This run uses the IHP SG13G2 PDK with a modified .lib file. The gates' delay, capacitance and power values were changed, so the results differ from those of the original IHP SG13G2. The other PDK files (.lef, .gds, wire RC) are unchanged.

--- src/rtl/arith_shift_seq.sv ---
// Sequential signed right-shifter: accepts a word and a shift amount,
// performs one arithmetic right shift per clock, then presents the result
// together with a sticky bit (OR of everything shifted out of the LSB).
module arith_shift_seq #(
  parameter int WIDTH = 4,
  parameter int CNT_W = 3
) (
  input  logic             clk,
  input  logic             rst,
  input  logic             in_valid,
  output logic             in_ready,
  input  logic [WIDTH-1:0] in_data,
  input  logic [CNT_W-1:0] in_shamt,
  output logic             out_valid,
  input  logic             out_ready,
  output logic [WIDTH-1:0] out_data,
  output logic             out_sticky,
  output logic             busy
);

  typedef enum logic [1:0] {
    IDLE  = 2'd0,
    SHIFT = 2'd1,
    DONE  = 2'd2
  } state_t;

  state_t             state_q, state_d;
  logic [WIDTH-1:0]   data_q;
  logic [CNT_W-1:0]   cnt_q;
  logic               sticky_q;

  // Next-state logic: the load decides between SHIFT and DONE from the
  // incoming amount, SHIFT leaves on its last shift, DONE waits for the consumer.
  always_comb begin
    // NOTE: default assigned first so no path leaves state_d unassigned (no latch).
    state_d = state_q;
    case (state_q)
      IDLE: begin
        if (in_valid) begin
          state_d = (in_shamt == '0) ? DONE : SHIFT;
        end
      end
      SHIFT: begin
        if (cnt_q == CNT_W'(1)) begin
          state_d = DONE;
        end
      end
      DONE: begin
        if (out_ready) begin
          state_d = IDLE;
        end
      end
      default: state_d = IDLE;
    endcase
  end

  // State and datapath registers; reset wins over any handshake in the same cycle.
  always_ff @(posedge clk) begin
    // NOTE: non-blocking assignments so every register samples pre-edge values.
    if (rst) begin
      state_q  <= IDLE;
      data_q   <= '0;
      cnt_q    <= '0;
      sticky_q <= 1'b0;
    end else begin
      state_q <= state_d;
      case (state_q)
        IDLE: begin
          if (in_valid) begin
            data_q   <= in_data;
            cnt_q    <= in_shamt;
            sticky_q <= 1'b0;
          end
        end
        SHIFT: begin
          // Count is at least 1 here, so the decrement never wraps.
          data_q   <= {data_q[WIDTH-1], data_q[WIDTH-1:1]};
          sticky_q <= sticky_q | data_q[0];
          cnt_q    <= cnt_q - CNT_W'(1);
        end
        default: ;
      endcase
    end
  end

  // Handshake and result outputs decode directly from registered state.
  always_comb begin
    in_ready   = (state_q == IDLE);
    out_valid  = (state_q == DONE);
    busy       = (state_q != IDLE);
    out_data   = data_q;
    out_sticky = sticky_q;
  end

endmodule

--- config.mk ---
export PLATFORM = ihp-sg13g2
export DESIGN_NAME = arith_shift_seq
export DESIGN_NICKNAME = d
export VERILOG_FILES = /design/src/rtl/arith_shift_seq.sv
export SDC_FILE = /design/constraint.sdc
export NUM_CORES = 1
export LEC_CHECK = 0
export CORE_AREA = 20 20 83 86
export CTS_BUF_LIST = sg13g2_buf_16
export CTS_CLUSTER_DIAMETER = 150
export CTS_CLUSTER_SIZE = 6
export DETAILED_ROUTE_END_ITERATION = 6
export DIE_AREA = 0 0 103 106
export DONT_BUFFER_PORTS = 1
export GPL_TIMING_DRIVEN = 1
export LIB_FILES = /design/modified/sg13g2_stdcell_typ_1p20V_25C.lib
export PLACE_DENSITY = 0.45
export SLEW_MARGIN = 20
export SYNTH_ARGS = -nofsm -noshare
export SYNTH_HDL_FRONTEND = slang
export SYNTH_SLANG_ARGS = --single-unit
export TNS_END_PERCENT = 100
--- constraint.sdc ---
create_clock -name clk -period 1.55 [get_ports clk]
set_input_delay 0.2325 -clock clk [delete_from_list [all_inputs] [get_ports clk]]
set_output_delay 0.2325 -clock clk [all_outputs]
set_load 0.01 [all_outputs]
--- ihp-sg13g2_excerpts/config.mk ---
# From ihp-sg13g2/config.mk (excerpt)
# The design's config.mk overrides what is set with ?=.
export DONT_USE_CELLS += \
sg13g2_lgcp_1 \
sg13g2_sighold \
sg13g2_slgcp_1 \
sg13g2_dfrbp_2
export IO_PLACER_V ?= Metal2
export IO_PLACER_H ?= Metal3
export CORE_MARGIN ?= 17.5
export PLACE_DENSITY ?= 0.65
export MIN_ROUTING_LAYER    ?= Metal2
export MAX_ROUTING_LAYER    ?= Metal5
--- ihp-sg13g2_excerpts/tech.lef ---
# From ihp-sg13g2/lef/sg13g2_tech.lef (excerpt)
LAYER Metal2
  TYPE ROUTING ;
  DIRECTION VERTICAL ;
  PITCH 0.48 ;
  WIDTH 0.20 ;
END Metal2
LAYER Metal3
  TYPE ROUTING ;
  DIRECTION HORIZONTAL ;
  PITCH 0.42 ;
  WIDTH 0.20 ;
END Metal3
LAYER Metal4
  TYPE ROUTING ;
  DIRECTION VERTICAL ;
  PITCH 0.48 ;
  WIDTH 0.20 ;
END Metal4
LAYER Metal5
  TYPE ROUTING ;
  DIRECTION HORIZONTAL ;
  PITCH 0.42 ;
  WIDTH 0.20 ;
END Metal5
# From ihp-sg13g2/lef/sg13g2_stdcell.lef (excerpt)
SITE CoreSite
  CLASS CORE ;
  SIZE 0.48 BY 3.78 ;
END CoreSite
--- ihp-sg13g2_excerpts/setRC.tcl ---
# From ihp-sg13g2/setRC.tcl (excerpt)
# kohm/um and pF/um, for estimates until the routed wires are extracted.
set_layer_rc -layer Metal2 -resistance 2.53519E-03 -capacitance 1.69121E-04
set_layer_rc -layer Metal3 -resistance 1.54329E-03 -capacitance 1.82832E-04
set_layer_rc -layer Metal4 -resistance 6.31424E-04 -capacitance 1.66454E-04
set_layer_rc -layer Metal5 -resistance 6.84051E-04 -capacitance 8.57431E-05
set_wire_rc -signal -resistance 2.07259E-03 -capacitance 1.73072E-04
set_wire_rc -clock -resistance 2.48603E-03 -capacitance 1.44812E-04
--- ihp-sg13g2_excerpts/modified/cells.lib ---
/* modified .lib (not the original values) */
/* An excerpt, not the whole library; the values are the modified ones that the flow read. It holds,
   for a selection of cell families, the type with the most instances after synthesis of the first
   run. Some cells of the worst setup path after synthesis of the first run are included. Some of
   that path's arcs have their delay table, with only the index points near the path's slews and
   loads. Where several tables fit an arc's edges, the slowest sets its delay; tables that set no
   delay on this path are left out. Further tables are examples, with their first few index points
   only. Everything else is left out. */
/* /design/modified/sg13g2_stdcell_typ_1p20V_25C.lib (modified) */
library (sg13g2_stdcell_typ_1p20V_25C) {
  delay_model : table_lookup;
  capacitive_load_unit (1,pf);
  leakage_power_unit : "1pW";
  time_unit : "1ns";
  voltage_unit : "1V";
  nom_voltage : 1.2;
  power_lut_template (POWER_7x7ds1) {
    variable_1 : input_transition_time;
    variable_2 : total_output_net_capacitance;
  }
  lu_table_template (TIMING_DELAY_7x7ds1) {
    variable_1 : input_net_transition;
    variable_2 : total_output_net_capacitance;
  }
  power_lut_template (passive_POWER_7x1ds1) {
    variable_1 : input_transition_time;
  }
  cell (sg13g2_a221oi_1) {
    area : 14.5152;
    cell_leakage_power : 181.534;
    pin (Y) {
      direction : "output";
      function : "!((A1*A2)+(B1*B2)+C1)";
      timing () {
        related_pin : "B2";
        timing_sense : negative_unate;
        timing_type : combinational;
        when : "(A1 * !A2 * B1 * !C1)";
        cell_rise (TIMING_DELAY_7x7ds1) {
          index_1 ("0.0186, 0.0966");
          index_2 ("0.001, 0.0234");
          values ( \
            "0.0815754, 0.233244", \
            "0.103563, 0.256568" \
          );
        }
      }
      internal_power () {
        related_pin : "C1";
        rise_power (POWER_7x7ds1) {
          index_1 ("0.0186, 0.0966, 0.174");
          index_2 ("0.001, 0.0234");
          values ( \
            "0.00569111, 0.00616827", \
            "0.0054723, 0.00580332", \
            "0.00567784, 0.00581088" \
          );
        }
      }
    }
    pin (A1) {
      direction : "input";
      capacitance : 0.00296655;
      rise_capacitance : 0.00294125;
      fall_capacitance : 0.00299185;
    }
    pin (A2) {
      direction : "input";
      capacitance : 0.00300247;
      rise_capacitance : 0.00305076;
      fall_capacitance : 0.00295419;
    }
    pin (B1) {
      direction : "input";
      capacitance : 0.00292453;
      rise_capacitance : 0.00291621;
      fall_capacitance : 0.00293285;
    }
    pin (B2) {
      direction : "input";
      capacitance : 0.00302059;
      rise_capacitance : 0.00308525;
      fall_capacitance : 0.00295594;
    }
    pin (C1) {
      direction : "input";
      capacitance : 0.0028559;
      rise_capacitance : 0.00293337;
      fall_capacitance : 0.00277843;
    }
  }
  cell (sg13g2_and3_1) {
    area : 12.7008;
    cell_leakage_power : 205.327;
    pin (X) {
      direction : "output";
      function : "(A*B*C)";
      timing () {
        related_pin : "A";
        timing_sense : positive_unate;
        timing_type : combinational;
        cell_rise (TIMING_DELAY_7x7ds1) {
          index_1 ("0.0186, 0.0966, 0.174");
          index_2 ("0.001, 0.0234");
          values ( \
            "0.125861, 0.231711", \
            "0.17038, 0.276945", \
            "0.202789, 0.311503" \
          );
        }
      }
    }
    pin (A) {
      direction : "input";
      capacitance : 0.00174965;
      rise_capacitance : 0.00174473;
      fall_capacitance : 0.00175455;
    }
    pin (B) {
      direction : "input";
      capacitance : 0.00173494;
      rise_capacitance : 0.00176401;
      fall_capacitance : 0.00170588;
    }
    pin (C) {
      direction : "input";
      capacitance : 0.00174051;
      rise_capacitance : 0.00177786;
      fall_capacitance : 0.00170316;
    }
  }
  cell (sg13g2_buf_8) {
    area : 23.5872;
    cell_leakage_power : 658.056;
    pin (X) {
      direction : "output";
      function : "A";
      timing () {
        related_pin : "A";
        timing_sense : positive_unate;
        timing_type : combinational;
        cell_rise (TIMING_DELAY_7x7ds1) {
          index_1 ("0.0186, 0.0966, 0.174");
          index_2 ("0.001, 0.1872, 0.312");
          values ( \
            "0.0731902, 0.168611, 0.226077", \
            "0.122719, 0.21968, 0.276951", \
            "0.154942, 0.254475, 0.311623" \
          );
        }
      }
    }
    pin (A) {
      direction : "input";
      capacitance : 0.00779486;
      rise_capacitance : 0.00792505;
      fall_capacitance : 0.00766468;
    }
  }
  cell (sg13g2_dfrbpq_1) {
    area : 48.9888;
    cell_leakage_power : 581.988;
    pin (Q) {
      direction : "output";
      function : "IQ";
      timing () {
        related_pin : "CLK";
        timing_sense : non_unate;
        timing_type : rising_edge;
        cell_fall (TIMING_DELAY_7x7ds1) {
          index_1 ("0.0186, 0.0966");
          index_2 ("0.001, 0.0234");
          values ( \
            "0.135771, 0.184024", \
            "0.168867, 0.217231" \
          );
        }
      }
    }
    pin (CLK) {
      direction : "input";
      capacitance : 0.0026312;
      rise_capacitance : 0.00282088;
      fall_capacitance : 0.00240989;
      internal_power () {
        rise_power (passive_POWER_7x1ds1) {
          index_1 ("0.0186, 0.0966");
          values ( \
            "0.0163493, 0.0157775" \
          );
        }
      }
    }
    pin (D) {
      direction : "input";
      capacitance : 0.00134864;
      rise_capacitance : 0.00133905;
      fall_capacitance : 0.00135823;
    }
    pin (RESET_B) {
      direction : "input";
      capacitance : 0.00483233;
      rise_capacitance : 0.00484176;
      fall_capacitance : 0.00482446;
    }
    ff (IQ,IQN) {
      clear : "RESET_B'";
      clocked_on : "CLK";
      next_state : "D";
    }
  }
  cell (sg13g2_inv_1) {
    area : 5.4432;
    cell_leakage_power : 69.9336;
    pin (Y) {
      direction : "output";
      function : "!(A)";
      timing () {
        related_pin : "A";
        timing_sense : negative_unate;
        timing_type : combinational;
        cell_rise (TIMING_DELAY_7x7ds1) {
          index_1 ("0.0186, 0.0966, 0.174");
          index_2 ("0.001, 0.0234");
          values ( \
            "0.0193308, 0.0798031", \
            "0.0374434, 0.119736", \
            "0.0464917, 0.151368" \
          );
        }
      }
    }
    pin (A) {
      direction : "input";
      capacitance : 0.00223661;
      rise_capacitance : 0.00227698;
      fall_capacitance : 0.00219625;
    }
  }
  cell (sg13g2_mux2_1) {
    area : 18.144;
    cell_leakage_power : 236.485;
    pin (X) {
      direction : "output";
      function : "(!S*A0)+(S*A1)";
      timing () {
        related_pin : "S";
        timing_sense : negative_unate;
        timing_type : combinational;
        when : "(A0 * !A1)";
        cell_fall (TIMING_DELAY_7x7ds1) {
          index_1 ("0.0966, 0.174");
          index_2 ("0.001, 0.0234");
          values ( \
            "0.20983, 0.290356", \
            "0.235785, 0.316167" \
          );
        }
      }
    }
    pin (A0) {
      direction : "input";
      capacitance : 0.00191858;
      rise_capacitance : 0.00194788;
      fall_capacitance : 0.00188928;
    }
    pin (A1) {
      direction : "input";
      capacitance : 0.00199038;
      rise_capacitance : 0.00201956;
      fall_capacitance : 0.0019612;
    }
    pin (S) {
      direction : "input";
      capacitance : 0.00348471;
      rise_capacitance : 0.00351665;
      fall_capacitance : 0.00345278;
    }
  }
  cell (sg13g2_nand2_1) {
    area : 7.2576;
    cell_leakage_power : 68.2463;
    pin (Y) {
      direction : "output";
      function : "!(A*B)";
      timing () {
        related_pin : "A";
        timing_sense : negative_unate;
        timing_type : combinational;
        cell_rise (TIMING_DELAY_7x7ds1) {
          index_1 ("0.0186, 0.0966, 0.174");
          index_2 ("0.001, 0.0234");
          values ( \
            "0.0190831, 0.0729627", \
            "0.0367127, 0.108791", \
            "0.0455106, 0.137179" \
          );
        }
      }
    }
    pin (A) {
      direction : "input";
      capacitance : 0.00207787;
      rise_capacitance : 0.0021079;
      fall_capacitance : 0.00204784;
    }
    pin (B) {
      direction : "input";
      capacitance : 0.00214425;
      rise_capacitance : 0.00222914;
      fall_capacitance : 0.00205934;
    }
  }
  cell (sg13g2_nor2b_1) {
    area : 9.072;
    cell_leakage_power : 162.823;
    pin (Y) {
      direction : "output";
      function : "!(A+!B_N)";
      timing () {
        related_pin : "B_N";
        timing_sense : positive_unate;
        timing_type : combinational;
        cell_fall (TIMING_DELAY_7x7ds1) {
          index_1 ("0.0186, 0.0966, 0.174");
          index_2 ("0.001, 0.0234, 0.039");
          values ( \
            "0.0530358, 0.101627, 0.133124", \
            "0.0830914, 0.132745, 0.164312", \
            "0.101749, 0.152285, 0.183911" \
          );
        }
      }
      internal_power () {
        related_pin : "B_N";
        rise_power (POWER_7x7ds1) {
          index_1 ("0.0186, 0.0966, 0.174");
          index_2 ("0.001, 0.0234, 0.039");
          values ( \
            "0.00759656, 0.00788777, 0.00786698", \
            "0.0074231, 0.00779584, 0.00795895", \
            "0.00736504, 0.0077074, 0.00771928" \
          );
        }
      }
    }
    pin (A) {
      direction : "input";
      capacitance : 0.00207567;
      rise_capacitance : 0.00212814;
      fall_capacitance : 0.0020232;
    }
    pin (B_N) {
      direction : "input";
      capacitance : 0.00160881;
      rise_capacitance : 0.00163025;
      fall_capacitance : 0.00158738;
    }
  }
  cell (sg13g2_o21ai_1) {
    area : 9.072;
    cell_leakage_power : 167.165;
    pin (Y) {
      direction : "output";
      function : "!((A1+A2)*B1)";
      timing () {
        related_pin : "A1";
        timing_sense : negative_unate;
        timing_type : combinational;
        cell_rise (TIMING_DELAY_7x7ds1) {
          index_1 ("0.0186, 0.0966");
          index_2 ("0.001, 0.0234, 0.039");
          values ( \
            "0.090236, 0.301896, 0.446828", \
            "0.12872, 0.345643, 0.490957" \
          );
        }
      }
    }
    pin (A1) {
      direction : "input";
      capacitance : 0.00293325;
      rise_capacitance : 0.00301384;
      fall_capacitance : 0.00285266;
    }
    pin (A2) {
      direction : "input";
      capacitance : 0.00290632;
      rise_capacitance : 0.00306896;
      fall_capacitance : 0.00274368;
    }
    pin (B1) {
      direction : "input";
      capacitance : 0.00279238;
      rise_capacitance : 0.00287067;
      fall_capacitance : 0.00271409;
    }
  }
  cell (sg13g2_or2_2) {
    area : 10.8864;
    cell_leakage_power : 198.38;
    pin (X) {
      direction : "output";
      function : "(A+B)";
      timing () {
        related_pin : "A";
        timing_sense : positive_unate;
        timing_type : combinational;
        cell_rise (TIMING_DELAY_7x7ds1) {
          index_1 ("0.0186, 0.0966, 0.174");
          index_2 ("0.001, 0.0468");
          values ( \
            "0.0565908, 0.117459", \
            "0.0919037, 0.153425", \
            "0.116027, 0.17937" \
          );
        }
      }
    }
    pin (A) {
      direction : "input";
      capacitance : 0.00196487;
      rise_capacitance : 0.0019555;
      fall_capacitance : 0.00197426;
    }
    pin (B) {
      direction : "input";
      capacitance : 0.0018269;
      rise_capacitance : 0.00186882;
      fall_capacitance : 0.00178498;
    }
  }
  cell (sg13g2_tiehi) {
    area : 7.2576;
    cell_leakage_power : 60.9694;
    pin (L_HI) {
      direction : "output";
      function : "1";
    }
  }
}
The following results are with the modified .lib, not the original.
# Word-level counts from Yosys, hierarchy flattened
# Cells that the tools add are included.
# Widths: inputs -> output; s select.
[classes]
add_sub_neg = 1
n_eq_ne = 6
muxes = 11
bitwise = 2
n_reduce_logical = 7
[ops]
columns = ["cell", "n"]
rows = [
  ["$mux 2", 4],
  ["$pmux 4 s2", 1],
  ["$pmux 2 s3", 1],
  ["$pmux 3 s2", 1],
  ["$reduce_and 3->1", 2],
  ["$mux 4", 1],
  ["$ne 2x2->1 const B", 2],
  ["$reduce_bool 2->1", 2],
  ["$eq 3x1->1 const B", 1],
  ["$logic_not 3->1", 1],
  ["$mux 3", 1],
  ["$sub 3x1->3 const B", 1],
  ["$eq 2x1->1 const B", 1],
  ["$eq 2x2->1 const B", 1],
  ["$logic_not 2->1", 1],
  ["$ne 2x1->1 const B", 1],
  ["$pmux 1 s2", 1],
  ["$reduce_and 2->1", 1],
  ["$mux 1", 1],
  ["$not 1->1", 1],
  ["$or 1x1->1", 1],
]
[word_totals]
reg_bits = 10
inputBits = 11

# Longest topological paths before layout
# Gate-level depths: netlist of the first run.
[logic_depth]
ltp_word = 4
depth_mapped = 5

# Least setup slack after synthesis of the first run
# No wires, ideal clock.
[synth_timing]
kind = "flip-flop to flip-flop"
from = "register state_q[0]"
to = "register state_q[0]"
arrival_ns = 0.568
required_time_ns = 1.441
setup_slack_ns = 0.872
stages_incl_launch_ff = 4
path_buffers = 0
path_cell_list = "dfrbpq_1 > nor2b_1 > a221oi_1 > mux2_1"
[synth_between]
elab_chain_len = 3
word_cells_on_any_way = 8
cone_classes = "eq/ne: 5; mux: 1; reduce/logical: 2"
[synth_rtl]
columns = ["item", "line", "text"]
rows = [
  ["from (decl)", "27", "state_t state_q, state_d;"],
  ["from (signal assigned)", "66", "state_q <= state_d;"],
  ["$eq 2x1->1, or another cell as far along", "37", "case (state_q)"],
  ["$ne 2x2->1 (no line) / $ne 2x1->1 (equally long branches)", "n/a", ""],
  ["$reduce_and 3->1 (no line)", "n/a", ""],
]
# Several ways; a longest one is shown, not always the timed one.
# A chain may end at the register's enable or synchronous reset.

# Worst setup path in the final report of the first run
[layout_timing]
from = "register state_q[1]"
to = "output in_ready"
[layout_between]
elab_chain_len = 1
[layout_rtl]
columns = ["item", "line", "text"]
rows = [
  ["$logic_not 2->1", "88", "in_ready = (state_q == IDLE);"],
  ["to (decl)", "11", "output logic in_ready,"],
]
# No other way between the ends.

# Use of the excerpt's cells after synthesis of the first run
[synth_cell_usage]
columns = ["cell_type", "n", "total_area_um2"]
rows = [
  ["dfrbpq_1", 10, 489.9],
  ["inv_1", 9, 49.0],
  ["a221oi_1", 6, 87.1],
  ["nor2b_1", 6, 54.4],
  ["o21ai_1", 5, 45.4],
  ["nand2_1", 5, 36.3],
  ["and3_1", 3, 38.1],
  ["buf_8", 2, 47.2],
  ["mux2_1", 2, 36.3],
  ["or2_2", 2, 21.8],
  ["tiehi", 1, 7.3],
  ["other types (15)", 26, 261.2],
  ["all cells", 77, 1173.9],
]

# Cell delays on the worst setup path before layout of the first run
# No wires, ideal clock.
[synth_launch]
kind = "flip-flop to flip-flop"
launch_clk_at_ns = 0.0000
[synth_arcs]
columns = ["cell_type", "arc", "edges", "input_transition_ns", "output_load_pF", "cell_delay_ns", "out_arrival_ns"]
rows = [
  ["dfrbpq_1", "CLK -> Q", "rise -> fall", 0.0000, 0.0193, 0.1672, 0.1672],
  ["nor2b_1", "B_N -> Y", "fall -> fall", 0.0588, 0.0030, 0.0728, 0.2400],
  ["a221oi_1", "B2 -> Y", "fall -> rise", 0.0223, 0.0056, 0.1140, 0.3541],
  ["mux2_1", "S -> X", "rise -> fall", 0.1061, 0.0014, 0.2143, 0.5684],
]
[synth_path_end]
arrival_ns = 0.5684
required_time_ns = 1.4408
setup_slack_ns = 0.8724

The following results are with the modified .lib, not the original.
==> out/qor.csv, run 1 <==
stage,metric,value,unit
run_status,status,"complete, no violations",
drt,post-route-drc-count,0,
cells_and_area,area_growth,13.1,%
floorplan,dieHeight,106,um
flow_run,drv_cap,0,
sta,skew,0.00168,ns
sta,grt_setup_unrepaired,no,
logic_synthesis,yosysWarnings,1,
drt,metal2_length,1230,um
worst_setup_path,critical_path.max_stage_delay,0.21,ns
worst_setup_path,crit_buf_inv,2,
cells_and_area,drive_above_1_share,0.0909,
placed_design,hpwl,1890,um
cells_and_area,post-route-cell-area,1330,sq um
worst_setup_path,timing_worst_setup_path_type,reg -> out,
worst_setup_path,reg2reg_depth,5,
sta,final-max-slew-violation-count,0,
min_path,holdCritPathClass,in -> reg,
logic_synthesis,synth_ff_type,sg13g2_dfrbpq_1,
drt,first_pass_iters,4,
drt,first_iter_violations,26,
logic_synthesis,seq_area_frac_synth,0.417,
cells_and_area,mostFrequentLayoutCells,"sg13g2_dfrbpq_1, sg13g2_tiehi, sg13g2_inv_1",
clocking,clock_tree.root_cell,sg13g2_buf_16,
placed_design,placed_area,1190,sq um
sta,worst-slew-pin-transition,0.180,ns
global_route,initial_antenna_violation_count,0,
placed_design,gpl.final_weighted_congestion,0.532,
floorplan,core.rowCount,16,
global_route,grt_overflow,0,
clocking,cts_hold_buf,0,
sta,relSlewSlack,0.928,
clocking,cts_inserted_buffers,3,
clocking,clk_pin_slew_worst_paths,0.03,ns
logic_synthesis,post_synth_instance_area,1170,sq um
drt,viasPerCell,5.97,
worst_setup_path,wp_data_required,1.32,ns
worst_setup_path,crit_path_top_delay_cell,sg13g2_buf_1,
drt,wl,2370,um
worst_setup_path,worst-path-stages,3,
clocking,clock_tree.buffer_depth,2,
worst_setup_path,cp-start-kind,flip-flop,
drt,wl_metal4,23,um
global_route,grt_pass1_vias,555,
min_path,min_path_cells,1,
worst_setup_path,worst_setup_path_end_kind,output pin,
clocking,tritoncts,built,
floorplan,dieWidth,103,um
worst_setup_path,critPathArrivalTime,0.82,ns
sta,finalCriticalPeriod,1.05,ns
drt,ant_nets,0,
sta,layout_worst_path_cycle_share,0.676,
logic_synthesis,gate_count_of_the_mapped_netlist,77,
logic_synthesis,yosys-top-cells-area,"sg13g2_dfrbpq_1, sg13g2_a221oi_1, sg13g2_nor2b_1",
cells_and_area,antenna_cells,0,
clocking,ctsHtreeMaxLevel,1,
floorplan,core_area,3770,sq um
drt,routed-wl-metal3,1120,um
power,vdd_drop_max,3.11,mV
global_route,pin_count_of_the_biggest_net_entering_global_routing,12,
sta,fin_setup_tns,0,ns
worst_setup_path,crit_path_max_fanout,8,
sta,report.final.setup_viol,0,
floorplan,floorplan.initialDensity,0.311,
sta,max_fanout_violation_count,0,
floorplan,floorplan.die_area,10900,sq um
logic_synthesis,yosysTopAreaCellShare,0.417,
logic_synthesis,yosysTopAreaCell,sg13g2_dfrbpq_1,
logic_synthesis,ys_ff_latch,10,
worst_setup_path,crit_family,buffers and inverters,
cells_and_area,final_nets,101,
drt,post_drt_wl_per_cell,26.9,um
floorplan,floorplan.tapcells,0,
drt,via_count,525,
floorplan,io-pin-count,19,
clocking,clock_sink_count,10,
sta,peak_freq,954,MHz
placed_design,portBuffers,0,
worst_setup_path,crit_path_cell_trace,"buf_1, or2_1, inv_2",
power,areal_power_density_over_the_cells,974,nW/um^2
clocking,postCtsResizedCells,0,
sta,worst_hold_slack_across_all_endpoints,0.115,ns
logic_synthesis,avg_inst_size_synth,15.2,sq um
cells_and_area,filler_cell_count,256,
global_route,grt_pass1_wl,3840,um
sta,finalHoldViolations,0,
clocking,postCtsSetupBuffers,0,
logic_synthesis,yosys.cell_types.count,26,
power,power.static_leakage,165,nW
global_route,global_route.usage.total,0.0328,
clocking,clkLatencyLatePin,0.16,ns
[path summary, 6_finish.rpt]
path	startpoint	to	slack (ns)
setup / recovery	state_q[1]	in_ready	0.50
hold / removal	rst	out_data[3]	0.11
setup reg to reg	state_q[1]	cnt_q[2]	0.61
hold reg to reg	cnt_q[1]	cnt_q[1]	0.28
[power breakdown]
| group | total (W) | switching [W] | internal, W |
|---|---|---|---|
| logic | 0.000214 | 0.0000849 | 0.000129 |
| clock network | 0.000444 | 0.0000839 | 0.000360 |
| registers | 0.000637 | 0.0000290 | 0.000608 |
[metrics by stage]
step / std cells / total power (W) / util / setup WS [ns]
after floorplan: 86 / 0.000850 / - / 0.872
after global placement: 85 / 0.000858 / 0.316 / 0.584
after detailed placement: 85 / 0.000858 / 0.316 / 0.583
after CTS: 88 / 0.00130 / 0.352 / 0.475
after global routing: 88 / 0.00134 / 0.352 / 0.443
final: 88 / 0.00129 / 0.352 / 0.502
[registers in the layout, summed over array words and instances (netlist names)]
signal      cells
cnt_q           3
state_q         2
out_data        4
out_sticky      1
[synthesized netlist by cell type (2+ instances only)]
master and n:
sg13g2_mux2_1 2, sg13g2_a21oi_1 3, sg13g2_nand3b_1 4, sg13g2_o21ai_1 5
sg13g2_a21o_1 2, sg13g2_and3_1 3, sg13g2_inv_2 2, sg13g2_nor2_1 4
sg13g2_nand2_1 5, sg13g2_inv_1 9, sg13g2_nand3_1 2, sg13g2_nor2b_1 6
sg13g2_or2_2 2, sg13g2_dfrbpq_1 10, sg13g2_buf_8 2, sg13g2_a221oi_1 6
[cells by family after synthesis]
kind of cell / share of synthesized area
flip-flops: 0.417
multiplexers: 0.0309
buffers and inverters: 0.113
AO/OA/AOI/OAI: 0.167
other: 0.00618
AND/OR/NAND/NOR: 0.266
[routing by layer]
layer,up-vias,share of wire,track usage
Metal3,7,0.47,0.0510
Metal4,0,0.0097,0
Metal1,283,-,-
Metal5,-,0,0
Metal2,235,0.52,0.0855
[area by class of cell]
| cell class | instances | area, sq um | share of cell area |
|---|---|---|---|
| tie | 10 | 72.6 | 0.0546 |
| inverter | 11 | 63.5 | 0.0478 |
| timing repair buffer | 3 | 21.8 | 0.0164 |
| sequential | 10 | 490 | 0.369 |
| clock buffer | 3 | 136 | 0.102 |
| multi-input combinational | 51 | 544 | 0.410 |
[worst register-to-register path: stages, from the launching register on]
cell and delay [ns]:
sg13g2_dfrbpq_1 0.19, sg13g2_buf_1 0.21, sg13g2_or2_1 0.18, sg13g2_inv_2 0.08, sg13g2_a21o_1 0.09, sg13g2_a221oi_1 0.07
Power figures use the tool's default switching activity.
==> run 2, diff against run 1 <==
Settings changed: ABC_AREA set to 1, PLACE_DENSITY 0.45 to 0.48.
Clock period 1.55 ns to 0.9 ns, I/O delays scaled along.
The following results are with the modified .lib, not the original.
==> run 2 against run 1 <==
Effect of this change: cell area rose by 5.6%; sequential power grew 66%; register-to-register slack got worse by 0.34 ns; count of clock-buffer cells in the layout did not move; total power up 63%; core utilization is 2.0 points higher; first-iteration DRC count is 31% lower; via count unchanged; clock skew down 0.0012 ns; global-route usage is 0.22 points lower; largest power group unchanged; highest routed layer unchanged.
==> out/qor.csv, run 2 <==
stage,metric,value,unit,change
cells_and_area,final_core_utilization,0.372,,was 0.352
power,share_seq_of_total_power,0.501,,was 0.492
cells_and_area,final_common_cell,sg13g2_nand2_1,,
power,combinational_group_share_of_total_power,0.143,,was 0.165
drt,first_iter_violations,18,,was 26
cells_and_area,final_nets,111,,was 101
clocking,clk_pin_slew_worst_paths,0.03,ns,about the same
sta,finalHoldViolations,0,,unchanged
sta,final-max-slew-violation-count,0,,unchanged
global_route,global_route.usage.total,0.0306,,was 0.0328
sta,grt_setup_unrepaired,no,,unchanged
logic_synthesis,gate_count_of_the_mapped_netlist,86,,was 77
worst_setup_path,crit_path_max_fanout,5,,was 8
floorplan,floorplan.initialDensity,0.318,,was 0.311
global_route,pin_count_of_the_biggest_net_entering_global_routing,11,,was 12
logic_synthesis,yosys-top-cells-area,"sg13g2_dfrbpq_1, sg13g2_nor3_2, sg13g2_nand2_1",,"was sg13g2_dfrbpq_1, sg13g2_a221oi_1, sg13g2_nor2b_1"
logic_synthesis,synth_top_cells_by_count,"sg13g2_nand2_1, sg13g2_nor2_1, sg13g2_dfrbpq_1, sg13g2_nor3_2",,"was sg13g2_dfrbpq_1, sg13g2_inv_1, sg13g2_a221oi_1, sg13g2_nor2b_1"
placed_design,gpl.final_weighted_congestion,0.498,,was 0.532
logic_synthesis,synth_xor_area_frac,0,,unchanged
global_route,grt_overflow,0,,unchanged
power,power.net_switching,0.000307,W,was 0.000198 W
global_route,grt_pass1_wl,3420,um,was 3840 um
floorplan,io-pin-count,19,,unchanged
worst_setup_path,critPathArrivalTime,0.56,ns,was 0.82 ns
power,power.static_leakage,160,nW,was 165 nW
floorplan,floorplan.die_area,10900,sq um,unchanged
logic_synthesis,post_synth_and_or_nand_nor_area_fraction,0.474,,was 0.266
logic_synthesis,avg_inst_size_synth,14.0,sq um,was 15.2 sq um
logic_synthesis,synth_ff_type,sg13g2_dfrbpq_1,,unchanged
power,switching_share,0.145,,was 0.153
clocking,postCtsResizedCells,0,,unchanged
worst_setup_path,crit_path_top_delay_cell,sg13g2_dfrbpq_1,,was sg13g2_buf_1
placed_design,dp_worst_setup_slack,0.267,ns,was 0.583 ns
power,vdd_drop_max,7.62,mV,was 3.11 mV
sta,layout_worst_path_cycle_share,0.776,,
worst_setup_path,timing_worst_setup_path_type,reg -> out,,unchanged
sta,finalCriticalPeriod,0.698,ns,
drt,post_drt_wl_per_cell,21.8,um,was 26.9 um
drt,wl,2140,um,was 2370 um
logic_synthesis,yosysTopAreaCell,sg13g2_dfrbpq_1,,unchanged
sta,skew,0.000490,ns,was 0.00168 ns
drt,post-route-drc-count,0,,unchanged
global_route,grt_pass1_vias,554,,was 555
clocking,ctsHtreeMaxLevel,1,,unchanged
power,areal_power_density_over_the_cells,1500,nW/um^2,was 974 nW/um^2
sta,max_fanout_violation_count,0,,unchanged
sta,fin_setup_tns,0,ns,unchanged
logic_synthesis,yosys.cell_count.top_type,sg13g2_nand2_1,,was sg13g2_dfrbpq_1
drt,ant_nets,0,,unchanged
placed_design,hpwl,1760,um,was 1890 um
placed_design,placed_area,1270,sq um,was 1190 sq um
logic_synthesis,main_combinational_cell_family_by_area_after_synthesis,simple AND/OR/NAND/NOR gates,,unchanged
power,internal_power,0.00180,W,was 0.00110 W
worst_setup_path,wp_data_required,0.76,ns,was 1.32 ns
logic_synthesis,post_synthesis_mux_area_share,0,,was 0.0309
floorplan,core_area,3770,sq um,unchanged
logic_synthesis,seq_area_frac_synth,0.408,,was 0.417
logic_synthesis,ys_ff_latch,10,,unchanged
worst_setup_path,worst_setup_path_end_kind,output pin,,unchanged
clocking,clock_tree.buffer_depth,2,,unchanged
run_status,status,"complete, no violations",,unchanged
global_route,initial_antenna_violation_count,0,,unchanged
drt,via_count,525,,unchanged
worst_setup_path,cp-start-kind,flip-flop,,unchanged
floorplan,dieWidth,103,um,unchanged
drt,viasPerCell,5.36,,was 5.97
placed_design,portBuffers,0,,unchanged
logic_synthesis,post_synth_instance_area,1200,sq um,was 1170 sq um
logic_synthesis,synth_compound_area_frac,0.0423,,was 0.167
cells_and_area,post-route-cell-area,1400,sq um,was 1330 sq um
cells_and_area,drive_above_1_share,0.276,,was 0.0909
cells_and_area,antenna_cells,0,,unchanged
sta,worst-slew-pin-transition,0.127,ns,was 0.180 ns
clocking,postCtsSetupBuffers,0,,unchanged
worst_setup_path,crit_path_cell_trace,"nor2_2, inv_1",,"was buf_1, or2_1, inv_2"
logic_synthesis,yosysWarnings,1,,unchanged
worst_setup_path,critical_path.max_stage_delay,0.19,ns,was 0.21 ns
power,share_clk_of_total_power,0.357,,was 0.343
clocking,clock_tree.root_cell,sg13g2_buf_16,,unchanged
sta,layout_setup_ws,0.202,ns,was 0.502 ns
flow_run,drv_cap,0,,unchanged
logic_synthesis,yosys.cell_types.count,17,,was 26
clocking,clkLatencyLatePin,0.16,ns,about the same
clocking,clock_sink_count,10,,unchanged
drt,first_pass_iters,4,,unchanged
floorplan,dieHeight,106,um,unchanged
sta,relSlewSlack,0.949,,was 0.928
clocking,cts_inserted_buffers,3,,unchanged
clocking,tritoncts,built,,unchanged
floorplan,floorplan.tapcells,0,,unchanged
logic_synthesis,yosysTopAreaCellShare,0.408,,was 0.417
cells_and_area,mostFrequentLayoutCells,"sg13g2_nand2_1, sg13g2_nor2_1, sg13g2_nor3_2, sg13g2_dfrbpq_1, sg13g2_tiehi",,"was sg13g2_dfrbpq_1, sg13g2_tiehi, sg13g2_inv_1"
min_path,holdCritPathClass,in -> reg,,unchanged
cells_and_area,number_of_flip_flops_in_the_largest_register,4,,unchanged
cells_and_area,area_growth,16.8,%,was 13.1%
floorplan,core.rowCount,16,,unchanged
clocking,cts_hold_buf,0,,unchanged
sta,report.final.setup_viol,0,,unchanged
sta,peak_freq,1430,MHz,
-- run 2: cell count changes after synthesis, sizes merged, moves of 5 or more --
cell / change
nand2: +11
a221oi: -6
nor3: +8
o21ai: -5
nor2: +10
-- run 2: cell families (layout without fill, tap and decap cells) --
group                  Yosys count  in the layout
AND/OR/NAND/NOR                 57             57
buffers and inverters           13             16
flip-flops                      10             10
AO/OA/AOI/OAI                    5              5
other                            1             10
-- run 2: final cells by class --
| type | instances | area [sq um] |
|---|---|---|
| fillers | 262 | 2370 |
| multi-input cells | 62 | 621 |
| flip-flops and latches | 10 | 490 |
| clock buffers | 3 | 136 |
| inverters | 13 | 83.5 |
| tie cells | 10 | 72.6 |
-- run 2: per-stage QoR --
stage | hold WS (ns) | cells | power (W)
detailed placement | 0.192 | 95 | 0.00137
global route | 0.0212 | 98 | 0.00219
global placement | 0.191 | 95 | 0.00137
finish | 0.0202 | 98 | 0.00211
floorplan | 0.179 | 95 | 0.00131
CTS | 0.0206 | 98 | 0.00213
-- run 2: critical path: cells and delay by family (launching register included) --
family	cells	cell delay, ns
buffers and inverters	1	0.08
flip-flops	1	0.19
AND/OR/NAND/NOR	1	0.13
-- run 2: path summary, 6_finish.rpt --
path,start,to,slack (ns),depth (start not counted)
min,rst,cnt_q[1],0.02,1
max,state_q[1],busy,0.20,2
min reg2reg,cnt_q[2],cnt_q[2],0.26,2
max reg2reg,state_q[0],cnt_q[0],0.27,5
-- run 2: layer usage --
metal   wire length [um]  track usage
Metal5                 0            0
Metal4                19            0
Metal3               948       0.0477
Metal2              1170       0.0795
-- run 2: power groups by stage --
| stage | Combinational (W) | Sequential, W | Clock, W |
|---|---|---|---|
| 2_1_floorplan | 0.000263 | 0.00105 | 0 |
| 3_3_place_gp | 0.000300 | 0.00107 | 0 |
| 3_5_place_dp | 0.000302 | 0.00107 | 0 |
| 4_1_cts | 0.000304 | 0.00106 | 0.000762 |
| 5_1_grt | 0.000336 | 0.00107 | 0.000782 |
| 6_report | 0.000301 | 0.00106 | 0.000752 |
==> run 3, diff against run 2 <==
Settings changed: PLACE_DENSITY 0.48 to 0.46.
Clock period 0.9 ns to 0.8 ns, I/O delays scaled along.
The following results are with the modified .lib, not the original.
==> run 3 against run 2 <==
Effect of this change: sequential share of layout area unchanged; largest cell class unchanged; critical path depth stayed put; hold slack worse by 0.013 ns; critical endpoint unchanged; cell count unchanged.
==> out/qor.csv, run 3 (same netlist as run 2, synthesis figures left out) <==
stage,metric,value,unit,change
power,areal_power_density_over_the_cells,1690,nW/um^2,was 1500 nW/um^2
floorplan,floorplan.tapcells,0,,unchanged
sta,worst-slew-pin-transition,0.133,ns,was 0.127 ns
placed_design,portBuffers,0,,unchanged
cells_and_area,drive_above_1_share,0.276,,unchanged
clocking,postCtsResizedCells,0,,unchanged
global_route,grt_pass1_wl,3540,um,was 3420 um
clocking,clock_sink_count,10,,unchanged
floorplan,io-pin-count,19,,unchanged
floorplan,floorplan.die_area,10900,sq um,unchanged
clocking,clk_pin_slew_worst_paths,0.03,ns,about the same
worst_setup_path,worst_setup_path_end_kind,output pin,,unchanged
worst_setup_path,crit_path_max_fanout,5,,unchanged
sta,fin_setup_tns,0,ns,unchanged
cells_and_area,number_of_flip_flops_in_the_largest_register,4,,unchanged
global_route,grt_pass1_vias,533,,was 554
drt,post_drt_wl_per_cell,21.6,um,was 21.8 um
sta,relSlewSlack,0.947,,was 0.949
worst_setup_path,crit_path_cell_trace,"nor2_2, inv_1",,unchanged
floorplan,core.rowCount,16,,unchanged
floorplan,dieHeight,106,um,unchanged
power,power.static_leakage,161,nW,was 160 nW
global_route,initial_antenna_violation_count,0,,unchanged
worst_setup_path,crit_path_top_delay_cell,sg13g2_dfrbpq_1,,unchanged
cells_and_area,final_nets,111,,unchanged
sta,finalHoldViolations,0,,unchanged
cells_and_area,area_growth,16.8,%,unchanged
drt,wl,2120,um,was 2140 um
clocking,postCtsSetupBuffers,0,,unchanged
worst_setup_path,critical_path.max_stage_delay,0.19,ns,about the same
cells_and_area,antenna_cells,0,,unchanged
sta,max_fanout_violation_count,0,,unchanged
sta,final-max-slew-violation-count,0,,unchanged
clocking,ctsHtreeMaxLevel,1,,unchanged
drt,first_pass_iters,4,,unchanged
placed_design,gpl.final_weighted_congestion,0.500,,was 0.498
sta,layout_worst_path_cycle_share,0.861,,
cells_and_area,final_common_cell,sg13g2_nand2_1,,unchanged
sta,report.final.setup_viol,0,,unchanged
clocking,cts_inserted_buffers,3,,unchanged
drt,via_count,508,,was 525
global_route,global_route.usage.total,0.0305,,was 0.0306
drt,ant_nets,0,,unchanged
clocking,tritoncts,built,,unchanged
min_path,holdCritPathClass,in -> reg,,unchanged
sta,worst_hold_slack_across_all_endpoints,0.00720,ns,was 0.0202 ns
clocking,clock_tree.buffer_depth,2,,unchanged
clocking,cts_hold_buf,0,,unchanged
cells_and_area,mostFrequentLayoutCells,"sg13g2_nand2_1, sg13g2_nor2_1, sg13g2_nor3_2, sg13g2_dfrbpq_1, sg13g2_tiehi",,unchanged
floorplan,core_area,3770,sq um,unchanged
worst_setup_path,timing_worst_setup_path_type,reg -> out,,unchanged
power,vdd_drop_max,9.87,mV,was 7.62 mV
floorplan,floorplan.initialDensity,0.318,,unchanged
sta,finalCriticalPeriod,0.689,ns,
worst_setup_path,cp-start-kind,flip-flop,,unchanged
floorplan,dieWidth,103,um,unchanged
sta,grt_setup_unrepaired,no,,unchanged
drt,viasPerCell,5.18,,was 5.36
clocking,clkLatencyLatePin,0.16,ns,about the same
sta,peak_freq,1450,MHz,
global_route,pin_count_of_the_biggest_net_entering_global_routing,11,,unchanged
worst_setup_path,critPathArrivalTime,0.57,ns,was 0.56 ns
placed_design,hpwl,1750,um,was 1760 um
sta,skew,0.0000929,ns,was 0.000490 ns
global_route,grt_overflow,0,,unchanged
drt,post-route-drc-count,0,,unchanged
run_status,status,"complete, no violations",,unchanged
worst_setup_path,wp_data_required,0.68,ns,was 0.76 ns
drt,first_iter_violations,15,,was 18
flow_run,drv_cap,0,,unchanged
clocking,clock_tree.root_cell,sg13g2_buf_16,,unchanged
run 3: cell counts in the layout (fill, tap and decap cells not counted):
Identical to the previous run, type by type.
run 3: metrics by stage:
stage	instances	total power [W]	area [sq um]	utilization	setup slack (ns)
floorplan	95	0.00148	1270	-	0.246
global placement	95	0.00154	1270	0.336	0.167
detailed placement	95	0.00154	1270	0.336	0.158
CTS	98	0.00239	1400	0.372	0.0931
global route	98	0.00246	1400	0.372	0.0674
finish	98	0.00237	1400	0.372	0.111
run 3: metal layers:
layer,wire [um],track usage,vias to the layer above
Metal2,1100,0.0740,211
Metal1,-,-,295
Metal5,0,0,-
Metal3,1020,0.0513,2
Metal4,7,0,0
run 3: worst paths after layout:
kind	start	end	slack, ns	cells after the start
max reg2reg	state_q[0]	state_q[0]	0.15	6
min reg2reg	cnt_q[2]	cnt_q[2]	0.26	2
min	rst	cnt_q[2]	0.007	1
max	state_q[1]	busy	0.11	2
run 3: layout make-up:
cell class / instances / area (sq um)
Clock buffer: 3 / 136
Sequential cell: 10 / 490
Multi-Input combinational cell: 62 / 621
Fill cell: 254 / 2370
Tie cell: 10 / 72.6
Inverter: 13 / 83.5
run 3: critical path, delay by kind of cell, from the launching register on:
kind / cells / cell delay, ns
AND/OR/NAND/NOR: 1 / 0.13
flip-flops: 1 / 0.19
buffers and inverters: 1 / 0.08
run 3: power breakdown:
group	switching, W	internal [W]	total, W
Clock	0.000144	0.000696	0.000840
Combinational	0.000148	0.000191	0.000339
Sequential	0.0000488	0.00114	0.00119
